===== src/rtl/lap_timer_core.sv =====
// Stopwatch core: BCD mm:ss:cc timer with run/pause FSM, up/down counting,
// synchronised push-button inputs and a lap-capture FIFO.
module lap_timer_core #(
  parameter int CLK_FREQ  = 1000000,
  parameter int TICK_FREQ = 100,
  parameter int LAP_DEPTH = 4,
  parameter int WRAP      = 1
) (
  input  logic                         clk,
  input  logic                         res,
  input  logic                         start_stop,
  input  logic                         lap,
  input  logic                         clear,
  input  logic                         mode_down,
  input  logic                         load_en,
  input  logic [23:0]                  load_time,
  output logic [23:0]                  time_bcd,
  output logic                         running,
  output logic                         tick,
  output logic                         done,
  output logic [23:0]                  lap_data,
  output logic                         lap_valid,
  input  logic                         lap_ready,
  output logic [$clog2(LAP_DEPTH):0]   lap_count,
  output logic                         lap_overflow
);

  localparam int DIV = CLK_FREQ / TICK_FREQ;
  localparam int DW  = $clog2(DIV);
  localparam int AW  = $clog2(LAP_DEPTH);
  localparam int CW  = AW + 1;
  localparam logic [DW-1:0] DIV_LAST = DW'(DIV - 1);
  localparam logic [CW-1:0] DEPTH_C  = CW'(LAP_DEPTH);
  localparam logic [23:0]   T_MAX    = 24'h595999;

  localparam logic [1:0] S_IDLE  = 2'd0;
  localparam logic [1:0] S_RUN   = 2'd1;
  localparam logic [1:0] S_PAUSE = 2'd2;

  // Tens-of-seconds and tens-of-minutes digits stop at 5, all others at 9.
  function automatic logic [3:0] f_lim(input int i);
    return (i == 3 || i == 5) ? 4'd5 : 4'd9;
  endfunction

  function automatic logic f_valid(input logic [23:0] t);
    logic ok;
    ok = 1'b1;
    for (int i = 0; i < 6; i++)
      if (t[i*4 +: 4] > f_lim(i)) ok = 1'b0;
    return ok;
  endfunction

  function automatic logic [23:0] f_inc(input logic [23:0] t);
    logic [23:0] r;
    logic        c;
    r = t;
    c = 1'b1;
    for (int i = 0; i < 6; i++) begin
      if (c) begin
        if (r[i*4 +: 4] == f_lim(i)) begin
          r[i*4 +: 4] = 4'd0;
        end else begin
          r[i*4 +: 4] = r[i*4 +: 4] + 4'd1;
          c = 1'b0;
        end
      end
    end
    return r;
  endfunction

  function automatic logic [23:0] f_dec(input logic [23:0] t);
    logic [23:0] r;
    logic        b;
    r = t;
    b = 1'b1;
    for (int i = 0; i < 6; i++) begin
      if (b) begin
        if (r[i*4 +: 4] == 4'd0) begin
          r[i*4 +: 4] = f_lim(i);
        end else begin
          r[i*4 +: 4] = r[i*4 +: 4] - 4'd1;
          b = 1'b0;
        end
      end
    end
    return r;
  endfunction

  logic [2:0]          r_sync1, r_sync2, r_sdly, r_pulse;
  logic [1:0]          r_state;
  logic [23:0]         r_time;
  logic [DW-1:0]       r_div;
  logic                r_done;
  logic                r_down;
  logic [23:0]         r_mem [LAP_DEPTH];
  logic [AW-1:0]       r_wp, r_rp;
  logic [CW-1:0]       r_cnt;
  logic                r_ovf;

  logic                w_st, w_lp, w_cl;
  logic                w_tick, w_term, w_stop, w_load_ok, w_start_blk;
  logic [23:0]         w_next_t;
  logic                w_full, w_pop, w_push, w_drop, w_fclr;

  // Button inputs: {clear, lap, start_stop} -> 2-FF sync -> registered rising-edge pulse
  always_ff @(posedge clk) begin
    if (res) begin
      r_sync1 <= '0;
      r_sync2 <= '0;
      r_sdly  <= '0;
      r_pulse <= '0;
    end else begin
      r_sync1 <= {clear, lap, start_stop};
      r_sync2 <= r_sync1;
      r_sdly  <= r_sync2;
      r_pulse <= r_sync2 & ~r_sdly;
    end
  end

  assign w_st = r_pulse[0];
  assign w_lp = r_pulse[1];
  assign w_cl = r_pulse[2];

  assign w_tick      = (r_state == S_RUN) && (r_div == DIV_LAST);
  assign w_next_t    = r_down ? f_dec(r_time)
                     : ((r_time == T_MAX && WRAP == 0) ? r_time : f_inc(r_time));
  assign w_term      = w_tick && (r_down ? (w_next_t == 24'h0) : (r_time == T_MAX));
  assign w_stop      = w_term && (r_down || WRAP == 0);
  assign w_load_ok   = load_en && (r_state != S_RUN) && f_valid(load_time);
  assign w_start_blk = mode_down && (r_time == 24'h0);

  // Run/pause FSM, tick divider and time register
  always_ff @(posedge clk) begin
    if (res) begin
      r_state <= S_IDLE;
      r_time  <= '0;
      r_div   <= '0;
      r_done  <= 1'b0;
      r_down  <= 1'b0;
    end else begin
      r_done <= w_term;
      if (r_state != S_RUN) r_down <= mode_down;
      case (r_state)
        S_RUN: begin
          if (w_tick) begin
            r_div  <= '0;
            r_time <= w_next_t;
          end else begin
            r_div <= r_div + DW'(1);
          end
          if (w_stop || w_st) r_state <= S_PAUSE;
        end
        S_IDLE, S_PAUSE: begin
          if (w_cl) begin
            r_state <= S_IDLE;
            r_time  <= '0;
            r_div   <= '0;
          end else if (w_load_ok) begin
            r_state <= S_PAUSE;
            r_time  <= load_time;
            r_div   <= '0;
          end else if (w_st && !w_start_blk) begin
            r_state <= S_RUN;
          end
        end
        default: begin
          r_state <= S_IDLE;
          r_time  <= '0;
          r_div   <= '0;
        end
      endcase
    end
  end

  assign w_full = (r_cnt == DEPTH_C);
  assign w_pop  = (r_cnt != '0) && lap_ready;
  assign w_push = (r_state == S_RUN) && w_lp && (!w_full || w_pop);
  assign w_drop = (r_state == S_RUN) && w_lp && w_full && !w_pop;
  assign w_fclr = w_cl && (r_state != S_RUN);

  // Lap FIFO control; a full FIFO accepts a push only alongside a pop
  always_ff @(posedge clk) begin
    if (res || w_fclr) begin
      r_wp  <= '0;
      r_rp  <= '0;
      r_cnt <= '0;
      r_ovf <= 1'b0;
    end else begin
      if (w_push) r_wp <= r_wp + AW'(1);
      if (w_pop)  r_rp <= r_rp + AW'(1);
      case ({w_push, w_pop})
        2'b10:   r_cnt <= r_cnt + CW'(1);
        2'b01:   r_cnt <= r_cnt - CW'(1);
        default: r_cnt <= r_cnt;
      endcase
      if (w_drop) r_ovf <= 1'b1;
    end
  end

  always_ff @(posedge clk) begin
    if (w_push) r_mem[r_wp] <= r_time;
  end

  assign time_bcd     = r_time;
  assign running      = (r_state == S_RUN);
  assign tick         = w_tick;
  assign done         = r_done;
  assign lap_valid    = (r_cnt != '0);
  assign lap_data     = lap_valid ? r_mem[r_rp] : 24'h0;
  assign lap_count    = r_cnt;
  assign lap_overflow = r_ovf;

endmodule

===== config.mk =====
export PLATFORM = asap7
export DESIGN_NAME = lap_timer_core
export DESIGN_NICKNAME = d
export VERILOG_FILES = /design/src/rtl/lap_timer_core.sv
export SDC_FILE = /design/constraint.sdc
export NUM_CORES = 1
export LEC_CHECK = 0
export BUFFER_PORTS_ARGS = -buffer_cell BUFx2_ASAP7_75t_R
export CAP_MARGIN = 20
export CORE_UTILIZATION = 50
export CORNER = BC
export DETAILED_ROUTE_END_ITERATION = 8
export GPL_TIMING_DRIVEN = 0
export HOLD_SLACK_MARGIN = 12.0
export PLACE_DENSITY = 0.7
export SLEW_MARGIN = 25
export SYNTH_ARGS = -nofsm -noshare
export SYNTH_HDL_FRONTEND = slang
export SYNTH_SLANG_ARGS = --single-unit

===== constraint.sdc =====
# times in ps, capacitances in fF
create_clock -name clk -period 360 [get_ports clk]
set_clock_uncertainty 20 [all_clocks]
set_input_delay 90 -clock clk [delete_from_list [all_inputs] [get_ports clk]]
set_output_delay 90 -clock clk [all_outputs]
set_load 2 [all_outputs]

==> reports/metrics.csv, run 1 <==
stage;metric;value;unit
yosys;dominant cell type by area after synthesis;DFFHQNx1;
clock_tree;clk root buf;BUFx4;
worst_setup_path;reg2reg start;time_bcd[0]$_SDFFE_PP0P_;
timing;Final min period;353;ps
clock_tree;Clock transition at path regs;16;ps
global_routing;total global-route track usage;0.110;
placement;gpl congestion;0.600;
timing;part of the cycle the worst path needs;0.981;
yosys;Synth top area share;0.360;
yosys;Yosys warning total;1;
min_path;Hold Path Class;register to register;
status;status;finished, final reports clean;
drt;DR vias;10109;
drt;Final ANT Viol Nets;0;
clock_tree;H-tree Lvls;4;
yosys;Post-Syn Instances;1041;
power;Lkg Pwr;104;nW
worst_setup_path;CP max-delay cell;DFFHQNx1;
floorplan;Die X-Extent;18.1;µm
worst_setup_path;slowest stage delay, CP;40;ps
yosys;Synthesized Nets;1073;
floorplan;Core Footprint;255;µm²
worst_setup_path;Setup CP Type;register to register;
timing;Slew Limit Fails;0;
yosys;synth unique cells;39;
yosys;most common cell in the netlist;DFFHQNx1;
worst_setup_path;worst-path fanout max;10;
yosys;Post-Syn Area;130;µm²
layout;Fill cells;1367;
yosys;Synth top cells by count;DFFHQNx1, OA21x2, NAND2x1;
clock_tree;Num CTS Buffers;17;
worst_setup_path;R2R depth;11;
worst_setup_path;Worst Setup EP;r_state[0]$_SDFFE_PP0P_;
worst_setup_path;Stages on worst setup path;11;
timing;fmax;2830;MHz
yosys;Synth Register Bits;160;
power;Max VDD drop;6.67;mV
layout;antenna cells;0;
drt;WL/cell;2.33;µm
timing;RSZ-0062 raised after global routing;no;
global_routing;gr ovfl total;0;
timing;final setup fails;0;
layout;final core area utilization;0.573;
clock_tree;CTS max path bufs;2;
timing;Hold Vio Cnt, Final;0;
drt;Remaining DRCs;0;
worst_setup_path;WP data required;400;ps
clock_tree;Clk Latency, worst-skew pair;65;ps
worst_setup_path;FF-to-FF End;r_state[0]$_SDFFE_PP0P_;
timing;final setup TNS;0;ps
global_routing;largest net degree at the start of global routing;17;
drt;DRT Pass-1 Iters;4;
worst_setup_path;crit path launch;time_bcd[0]$_SDFFE_PP0P_;
yosys;Async S/R FF share, synth;0;
layout;share of layout cells above drive strength 1;0.460;
layout;area grow syn2layout;12.8;%
floorplan;Vert. Die Dim;18.1;µm
placement;Buffers on Ports;87;
yosys;Synth area leaders;DFFHQNx1, OA21x2, NAND2x1;
job;Max-Cap Viols;0;
floorplan;initial core utilization;0.508;
drt;WL final;2980;µm
drt;DR iter-0 viols;246;
timing;final worst slack;6.75;ps
placement;Post-DP Area;140;µm²
global_routing;first-pass GRT wire length;4600;µm
worst_setup_path;Worst setup EP type;register;
placement;HPWL after detailed placement;2250;µm
power;Tot Pwr;2.20;mW
layout;design area;146;µm²
worst_setup_path;CP Cell Sequence;BUFx2 > INVx1 > AND5x1 > BUFx3 > AND4x2 > AO21x1 > XNOR2x2 > OR5x1 > OA33x2 > OA211x2 > OA211x2;
layout;fin nets;1181;
worst_setup_path;crit path DAT;394;ps
floorplan;die area;328;µm²
timing;Hold Slack;13.0;ps
floorplan;number of placement rows;59;
clock_tree;CTS tree;done;
placement;Cells after DPL;1246;
worst_setup_path;Top delay family on crit path;simple AND/OR/NAND/NOR gates;
drt;Vias/cell;7.90;
global_routing;vias in the first global route;8858;
clock_tree;clock sinks;160;
yosys;Synth Area per Inst;0.125;µm²
worst_setup_path;CP dominant cell by count;OA211x2;
worst_setup_path;WP buf/inv;3;
floorplan;Top Ports;88;
worst_setup_path;Worst Setup Start Kind;register;
power;Power Density;15000;nW/µm²
placement;Placement Setup Slack;-12.7;ps
layout;Post-Layout Cell Count;1280;
yosys;Most used DFF post-synth;DFFHQNx1;
yosys;post-synthesis sequential area ratio;0.360;
timing;actual slew at the worst max-slew pin;66.1;ps
timing;Slew headroom;0.793;
worst_setup_path;FF-to-FF setup slack;7;ps
[power by group]
group	leakage [nW]	internal, mW	switching (mW)
Sequential	24.6	0.743	0.0370
Combinational	73.8	0.384	0.332
Clock	5.55	0.410	0.294
Total	104	1.54	0.664
[layout make-up]
class,instances,area (µm²),area share
timing repair buffer,89,6.49,0.0443
sequential,160,46.7,0.319
tap,118,3.44,0.0235
multi-input combinational,698,72.3,0.494
clock buffer,23,4.99,0.0341
inverter,97,4.33,0.0296
buffer,86,6.56,0.0448
clock inverter,9,1.57,0.0108
[worst min-delay path by stage]
stage,slack [ps],cells after the start,from,to
3_5_place_dp,13,1,r_sync1[1]$_SDFF_PP0_,r_sync2[1]$_SDFF_PP0_
4_1_cts,13,1,r_sync1[2]$_SDFF_PP0_,r_sync2[2]$_SDFF_PP0_
2_1_floorplan,13,1,r_sync1[0]$_SDFF_PP0_,r_sync2[0]$_SDFF_PP0_
3_3_place_gp,13,1,r_sync1[0]$_SDFF_PP0_,r_sync2[0]$_SDFF_PP0_
6_report,13,1,r_sync1[1]$_SDFF_PP0_,r_sync2[1]$_SDFF_PP0_
5_1_grt,12,2,start_stop,r_sync1[0]$_SDFF_PP0_
[logic make-up (layout without fill, tap and decap cells)]
group	count (synthesis)	count (layout)	synth area share
buffers and inverters	183	304	0.0837
flip-flops	160	160	0.360
XOR/XNOR	15	15	0.0185
AND/OR/NAND/NOR	352	352	0.251
AO/OA/AOI/OAI	331	331	0.287
[timing repair]
item | CTS | global route
gates cloned | 0 | 0
hold buffers | 0 | 2
hold endpoints to repair | 0 | 2
setup buffers | 0 | 0
gates resized for setup | 1 | 3
setup endpoints to repair | 1 | 3
[routing by layer]
metal / wire length, µm / global-route usage / up-vias
M1: - / - / 3881
M2: 1140 / 0.261 / 5476
M3: 1450 / 0.221 / 661
M4: 313 / 0.0294 / 89
M5: 75 / 0.0227 / 2
M6: 0 / 0 / 0
M7: 0 / 0 / -
[sequential cells by signal (all words and copies together), names as in the netlist, named ones only]
| register | count |
|---|---|
| lap_overflow | 1 |
| r_wp | 2 |
| r_down | 1 |
| time_bcd | 24 |
| r_pulse | 3 |
| r_rp | 2 |
| r_sync2 | 3 |
| r_mem | 96 |
| lap_count | 3 |
| r_state | 2 |
| r_sync1 | 3 |
| r_div | 14 |
| done | 1 |
| r_sdly | 3 |
[cell usage in the layout (no fill, tap or decap), drive strengths merged, types with 15 or more instances in the layout]
master and count:
AND4 15, AO221 22, NAND2 125, OR3 59, INV 103, AO21 34, AND2 31, OA21 145
OA211 83, BUF 198, AND3 26, OR2 33, NOR2 20, DFFHQN 160
Power figures use the tool's default switching activity.
==> inputs of run 2 (changes only) <==
Settings changed: PLACE_DENSITY 0.7 to 0.73.
==> run 2 against run 1 <==
Net effect: clock power grew 3.7%; largest cell class unchanged; critical endpoint is now lap_data[19]; largest power group unchanged; sequential power is essentially flat; cell area is essentially flat; routed wire length shrank 0.97%; count of clock-buffer cells in the layout is the same; non-clock buffer count shrank 2; via count shrank 1.4%; critical path depth shrank 5; combinational power is essentially flat; critical path type is now register to primary output.
==> reports/metrics.csv, run 2 (synthesized netlist as in run 1, its figures left out) <==
stage;metric;value;unit
layout;Fill cells;1346;
placement;Buffers on Ports;87;
clock_tree;H-tree Lvls;4;
worst_setup_path;Worst setup EP type;primary output;
worst_setup_path;WP data required;250;ps
clock_tree;CTS max path bufs;2;
timing;Hold Vio Cnt, Final;0;
drt;Remaining DRCs;0;
timing;RSZ-0062 raised after global routing;no;
worst_setup_path;FF-to-FF End;r_state[0]$_SDFFE_PP0P_;
clock_tree;postcts setup bufs;0;
timing;Slew Limit Fails;0;
worst_setup_path;Setup CP Type;register to primary output;
layout;area grow syn2layout;12.7;%
timing;actual slew at the worst max-slew pin;66.1;ps
min_path;Hold Path Class;register to register;
layout;commonest non-fill, non-tap cells in the layout;BUFx2, DFFHQNx1, OA21x2;
worst_setup_path;crit path DAT;242;ps
worst_setup_path;worst-path fanout max;10;
worst_setup_path;WP buf/inv;4;
min_path;hold wc startpoint;r_sync1[1]$_SDFF_PP0_;
global_routing;first-pass GRT wire length;4500;µm
clock_tree;clk root buf;BUFx4;
layout;share of layout cells above drive strength 1;0.459;
timing;Hold Slack;12.8;ps
layout;antenna cells;0;
min_path;Hold EP;r_sync2[1]$_SDFF_PP0_;
floorplan;initial core utilization;0.508;
drt;DR iter-0 viols;242;
drt;DRT Pass-1 Iters;4;
timing;final setup fails;0;
placement;gpl congestion;0.593;
floorplan;Vert. Die Dim;18.1;µm
worst_setup_path;reg2reg start;time_bcd[1]$_SDFFE_PP0P_;
drt;Vias/cell;7.80;
timing;Final min period;352;ps
drt;WL final;2950;µm
worst_setup_path;CP dominant cell by count;BUFx2;
global_routing;total global-route track usage;0.107;
job;Max-Cap Viols;0;
status;status;finished, final reports clean;
worst_setup_path;Top delay family on crit path;buffers and inverters;
worst_setup_path;slowest stage delay, CP;35;ps
global_routing;vias in the first global route;8884;
timing;part of the cycle the worst path needs;0.979;
drt;WL/cell;2.31;µm
global_routing;gr ovfl total;0;
global_routing;largest net degree at the start of global routing;17;
floorplan;Die X-Extent;18.1;µm
worst_setup_path;Worst Setup Start Kind;register;
clock_tree;Clock transition at path regs;15;ps
floorplan;Top Ports;88;
layout;most common cell after layout, fill and taps aside;BUFx2;
power;Max VDD drop;5.30;mV
layout;fin nets;1179;
floorplan;number of placement rows;59;
power;Tot Pwr;2.22;mW
clock_tree;CTS tree;done;
clock_tree;Num CTS Buffers;17;
drt;Final ANT Viol Nets;0;
placement;Cells after DPL;1246;
clock_tree;clock sinks;160;
worst_setup_path;R2R depth;11;
power;Power Density;15200;nW/µm²
min_path;Hold Crit Depth;1;
placement;HPWL after detailed placement;2220;µm
timing;Slew headroom;0.794;
power;Lkg Pwr;104;nW
timing;fmax;2840;MHz
worst_setup_path;CP Cell Sequence;BUFx2 > BUFx2 > BUFx2 > OA211x2 > OA21x2 > BUFx2;
layout;Top reg by flops;r_mem;
floorplan;Core Footprint;255;µm²
clock_tree;# hold bufs at CTS;0;
layout;max reg flops;96;
worst_setup_path;FF-to-FF setup slack;8;ps
worst_setup_path;CP max-delay cell;DFFHQNx1;
floorplan;die area;328;µm²
clock_tree;Clk Latency, worst-skew pair;64;ps
drt;DR vias;9971;
layout;Post-Layout Cell Count;1278;
[run 2: cell types whose count changed in the layout (fill, tap and decap cells not counted)]
cell	change
BUFx4f	-2
BUFx24	+1
INVx6	+1
BUFx2	-1
CKINVDCx6p67	-1
[run 2: worst register-to-register path, delay by kind of cell, from the launching register on]
family | cells | stage delay (ps)
buffers and inverters | 3 | 63
AOI/OAI and AO/OA | 5 | 121
DFF | 1 | 38
and+or+nand+nor | 3 | 108
[run 2: layout make-up]
type	count	area, µm²	area share
plain buffers	86	6.56	0.0449
clock buffers	23	5.26	0.0360
clock inverters	9	1.34	0.00917
inverters	97	4.33	0.0296
multi-input cells	698	72.3	0.494
flip-flops and latches	160	46.7	0.319
well taps	118	3.44	0.0235
repair buffers	87	6.34	0.0434
[run 2: per-layer routing]
metal	share of wire	wire [µm]	global-route usage	vias up
M3	0.48	1410	0.217	640
M4	0.11	315	0.0288	97
M5	0.026	78	0.0245	2
M6	0	0	0	0
M7	0	0	0	-
M2	0.39	1140	0.252	5355
M1	-	-	-	3877
[run 2: how the worst max path moves through the flow]
stage | to | cells past startpoint | from
floorplan | r_div[9]$_SDFFE_PP0P_ | 9 | load_time[13]
global placement | r_div[9]$_SDFFE_PP0P_ | 10 | load_time[21]
detailed placement | r_div[9]$_SDFFE_PP0P_ | 10 | load_time[13]
CTS | tick | 7 | r_state[0]$_SDFFE_PP0P_
global route | r_state[0]$_SDFFE_PP0P_ | 11 | time_bcd[0]$_SDFFE_PP0P_
finish | lap_data[19] | 6 | register
[run 2: timing repair]
action,in CTS,in global routing
gates resized for setup,1,3
gates cloned,0,0
setup endpoints to repair,1,3
[run 2: power breakdown]
group          switching, mW  internal [mW]  total [mW]
combinational          0.331          0.383       0.714
sequential            0.0370          0.743       0.780
clock                  0.294          0.436       0.730
total                  0.662           1.56        2.22
[run 2: per-stage QoR]
step,setup WS [ps],instance area [µm²],utilization,TNS [ps]
finish,7.73,146,0.572,0
floorplan,9.16,130,-,0
detailed placement,-13.3,140,0.546,-13.3
global route,0.915,146,0.572,0
global placement,-12.0,140,0.546,-12.0
CTS,4.10,146,0.572,0
==> inputs of run 3 (changes only) <==
Settings changed: ABC_AREA set to 1, PLACE_DENSITY 0.73 to 0.72, SKIP_CTS_REPAIR_TIMING set to 1.
==> run 3 against run 2 <==
Net effect: via count up 6.2%; worst hold slack worse by 0.15 ps; critical path depth unchanged; flip-flop and latch count unchanged; routed wire length up 5.7%; combinational power up 83%; cell count up 16%; setup slack better by 1.3 ps; utilization down 0.40 points; first-iteration DRC count down 7.4%; largest power group is now combinational cells.
==> reports/metrics.csv, run 3 <==
stage;metric;value;unit
floorplan;Vert. Die Dim;19.0;µm
floorplan;Top Ports;88;
yosys;Synth Register Bits;160;
yosys;dominant cell type by area after synthesis;DFFHQNx1;
yosys;synth unique cells;40;
timing;Final min period;351;ps
worst_setup_path;Worst Setup Start Kind;register;
yosys;Synth area leaders;DFFHQNx1, AO21x1, NOR2x1;
clock_tree;CTS tree;done;
clock_tree;clock sinks;160;
drt;WL M2;1260;µm
global_routing;gr ovfl total;0;
floorplan;Core Footprint;284;µm²
power;Power Density;17800;nW/µm²
global_routing;total global-route track usage;0.106;
drt;M3 routed WL;1520;µm
worst_setup_path;FF-to-FF setup slack;17;ps
clock_tree;clk root buf;BUFx4;
power;Switching Fraction;0.390;
clock_tree;H-tree Lvls;4;
min_path;hold wc startpoint;r_sync1[2]$_SDFF_PP0_;
worst_setup_path;Worst setup EP type;primary output;
global_routing;largest net degree at the start of global routing;17;
clock_tree;CTS max path bufs;2;
layout;most common cell after layout, fill and taps aside;AO21x1;
worst_setup_path;WP data required;250;ps
worst_setup_path;reg2reg start;time_bcd[3]$_SDFFE_PP0P_;
layout;commonest non-fill, non-tap cells in the layout;AO21x1, NOR2x1, DFFHQNx1;
status;status;finished, final reports clean;
drt;WL/cell;2.10;µm
yosys;Synth Area per Inst;0.117;µm²
timing;Hold Vio Cnt, Final;0;
yosys;Synth top cells by count;AO21x1, NOR2x1, DFFHQNx1;
drt;DRT Pass-1 Iters;6;
worst_setup_path;worst-path fanout max;10;
worst_setup_path;FF-to-FF End;r_state[1]$_SDFFE_PP0P_;
layout;max reg flops;96;
clock_tree;Num CTS Buffers;17;
layout;share of layout cells above drive strength 1;0.228;
yosys;Yosys warning total;1;
power;Reg power frac;0.301;
clock_tree;Clk Latency, worst-skew pair;66;ps
timing;final setup fails;0;
global_routing;vias in the first global route;9708;
timing;final setup TNS;0;ps
yosys;post-synthesis sequential area ratio;0.322;
global_routing;first-pass GRT wire length;4920;µm
power;Max VDD drop;4.88;mV
power;Gate power share;0.457;
worst_setup_path;Setup CP Type;register to primary output;
floorplan;Die X-Extent;19.0;µm
timing;Hold Slack;12.6;ps
power;Internal;1.75;mW
yosys;Post-Syn Area;145;µm²
min_path;Hold Crit Depth;1;
floorplan;initial core utilization;0.510;
clock_tree;Clock transition at path regs;13;ps
floorplan;die area;361;µm²
floorplan;number of placement rows;62;
worst_setup_path;crit path DAT;241;ps
layout;Fill cells;1537;
yosys;most common cell in the netlist;AO21x1;
job;Max-Cap Viols;0;
layout;area grow syn2layout;11.5;%
power;Lkg Pwr;102;nW
yosys;Most used DFF post-synth;DFFHQNx1;
drt;Remaining DRCs;0;
drt;WL final;3120;µm
timing;fmax;2850;MHz
placement;gpl congestion;0.587;
placement;Buffers on Ports;87;
power;Clock power frac;0.243;
drt;Vias/cell;7.15;
drt;DR vias;10587;
placement;HPWL after detailed placement;2420;µm
yosys;Synthesized Nets;1267;
timing;RSZ-0062 raised after global routing;no;
timing;part of the cycle the worst path needs;0.975;
min_path;Hold EP;r_sync2[2]$_SDFF_PP0_;
timing;actual slew at the worst max-slew pin;64.4;ps
layout;final core area utilization;0.568;
drt;routed wl M4;281;µm
drt;Final ANT Viol Nets;0;
yosys;Synth top area share;0.322;
layout;fin nets;1375;
worst_setup_path;R2R depth;17;
timing;Slew headroom;0.799;
layout;antenna cells;0;
power;Psw;1.12;mW
layout;Top reg by flops;r_mem;
min_path;Hold Path Class;register to register;
yosys;Async S/R FF share, synth;0;
timing;Slew Limit Fails;0;
yosys;Post-Syn Instances;1235;
drt;DR iter-0 viols;224;
run 3: per-stage QoR:
step / power, mW / setup slack (ps) / cells / cell area, µm²
floorplan: 1.96 / 25.0 / 1235 / 145
global placement: 2.20 / -20.9 / 1446 / 155
detailed placement: 2.20 / -22.1 / 1446 / 155
CTS: 2.88 / 8.47 / 1478 / 161
global route: 2.96 / 0.161 / 1480 / 161
finish: 2.87 / 9.00 / 1480 / 161
run 3: power groups by stage:
| stage | clock network, mW | registers, mW | logic [mW] |
|---|---|---|---|
| floorplan | 0 | 0.883 | 1.07 |
| detailed placement | 0 | 0.888 | 1.32 |
| CTS | 0.700 | 0.865 | 1.32 |
| global route | 0.721 | 0.869 | 1.38 |
| global placement | 0 | 0.888 | 1.31 |
| finish | 0.697 | 0.865 | 1.31 |
run 3: how the worst max path moves through the flow:
stage | to | startpoint
after floorplan | time_bcd[21]$_SDFFE_PP0P_ | load_time[2]
after global placement | time_bcd[20]$_SDFFE_PP0P_ | load_time[1]
after detailed placement | time_bcd[22]$_SDFFE_PP0P_ | load_time[2]
after CTS | lap_data[20] | register
after global routing | lap_data[5] | register
final | lap_data[20] | register
run 3: kinds of logic after synthesis:
group / count (synthesis) / share of synthesized area
buf+inv: 207 / 0.0859
xor+xnor: 12 / 0.0133
compound gates: 387 / 0.267
simple gates: 469 / 0.311
flops: 160 / 0.322
run 3: metal layers:
metal	GRT usage	part of all wire	vias up
M3	0.215	0.49	520
M5	0.0198	0.016	2
M6	0	0.00064	0
M2	0.255	0.40	5721
M4	0.0229	0.090	72
M7	0	0	-
M1	-	-	4272
run 3: layout make-up:
type | count | area (µm²) | area share
well taps | 124 | 3.62 | 0.0224
plain buffers | 82 | 6.71 | 0.0416
clock inverters | 8 | 1.56 | 0.00967
clock buffers | 24 | 4.90 | 0.0304
inverters | 125 | 5.73 | 0.0355
multi-input cells | 868 | 85.7 | 0.531
flip-flops and latches | 160 | 46.7 | 0.289
repair buffers | 89 | 6.49 | 0.0402
run 3: worst max-delay path, cell delays in order (launching register included):
cell	delay (ps)
DFFHQNx1	54
INVx1	24
BUFx2	30
AO21x1	20
AO21x1	18
AOI21x1	9
BUFx2	18
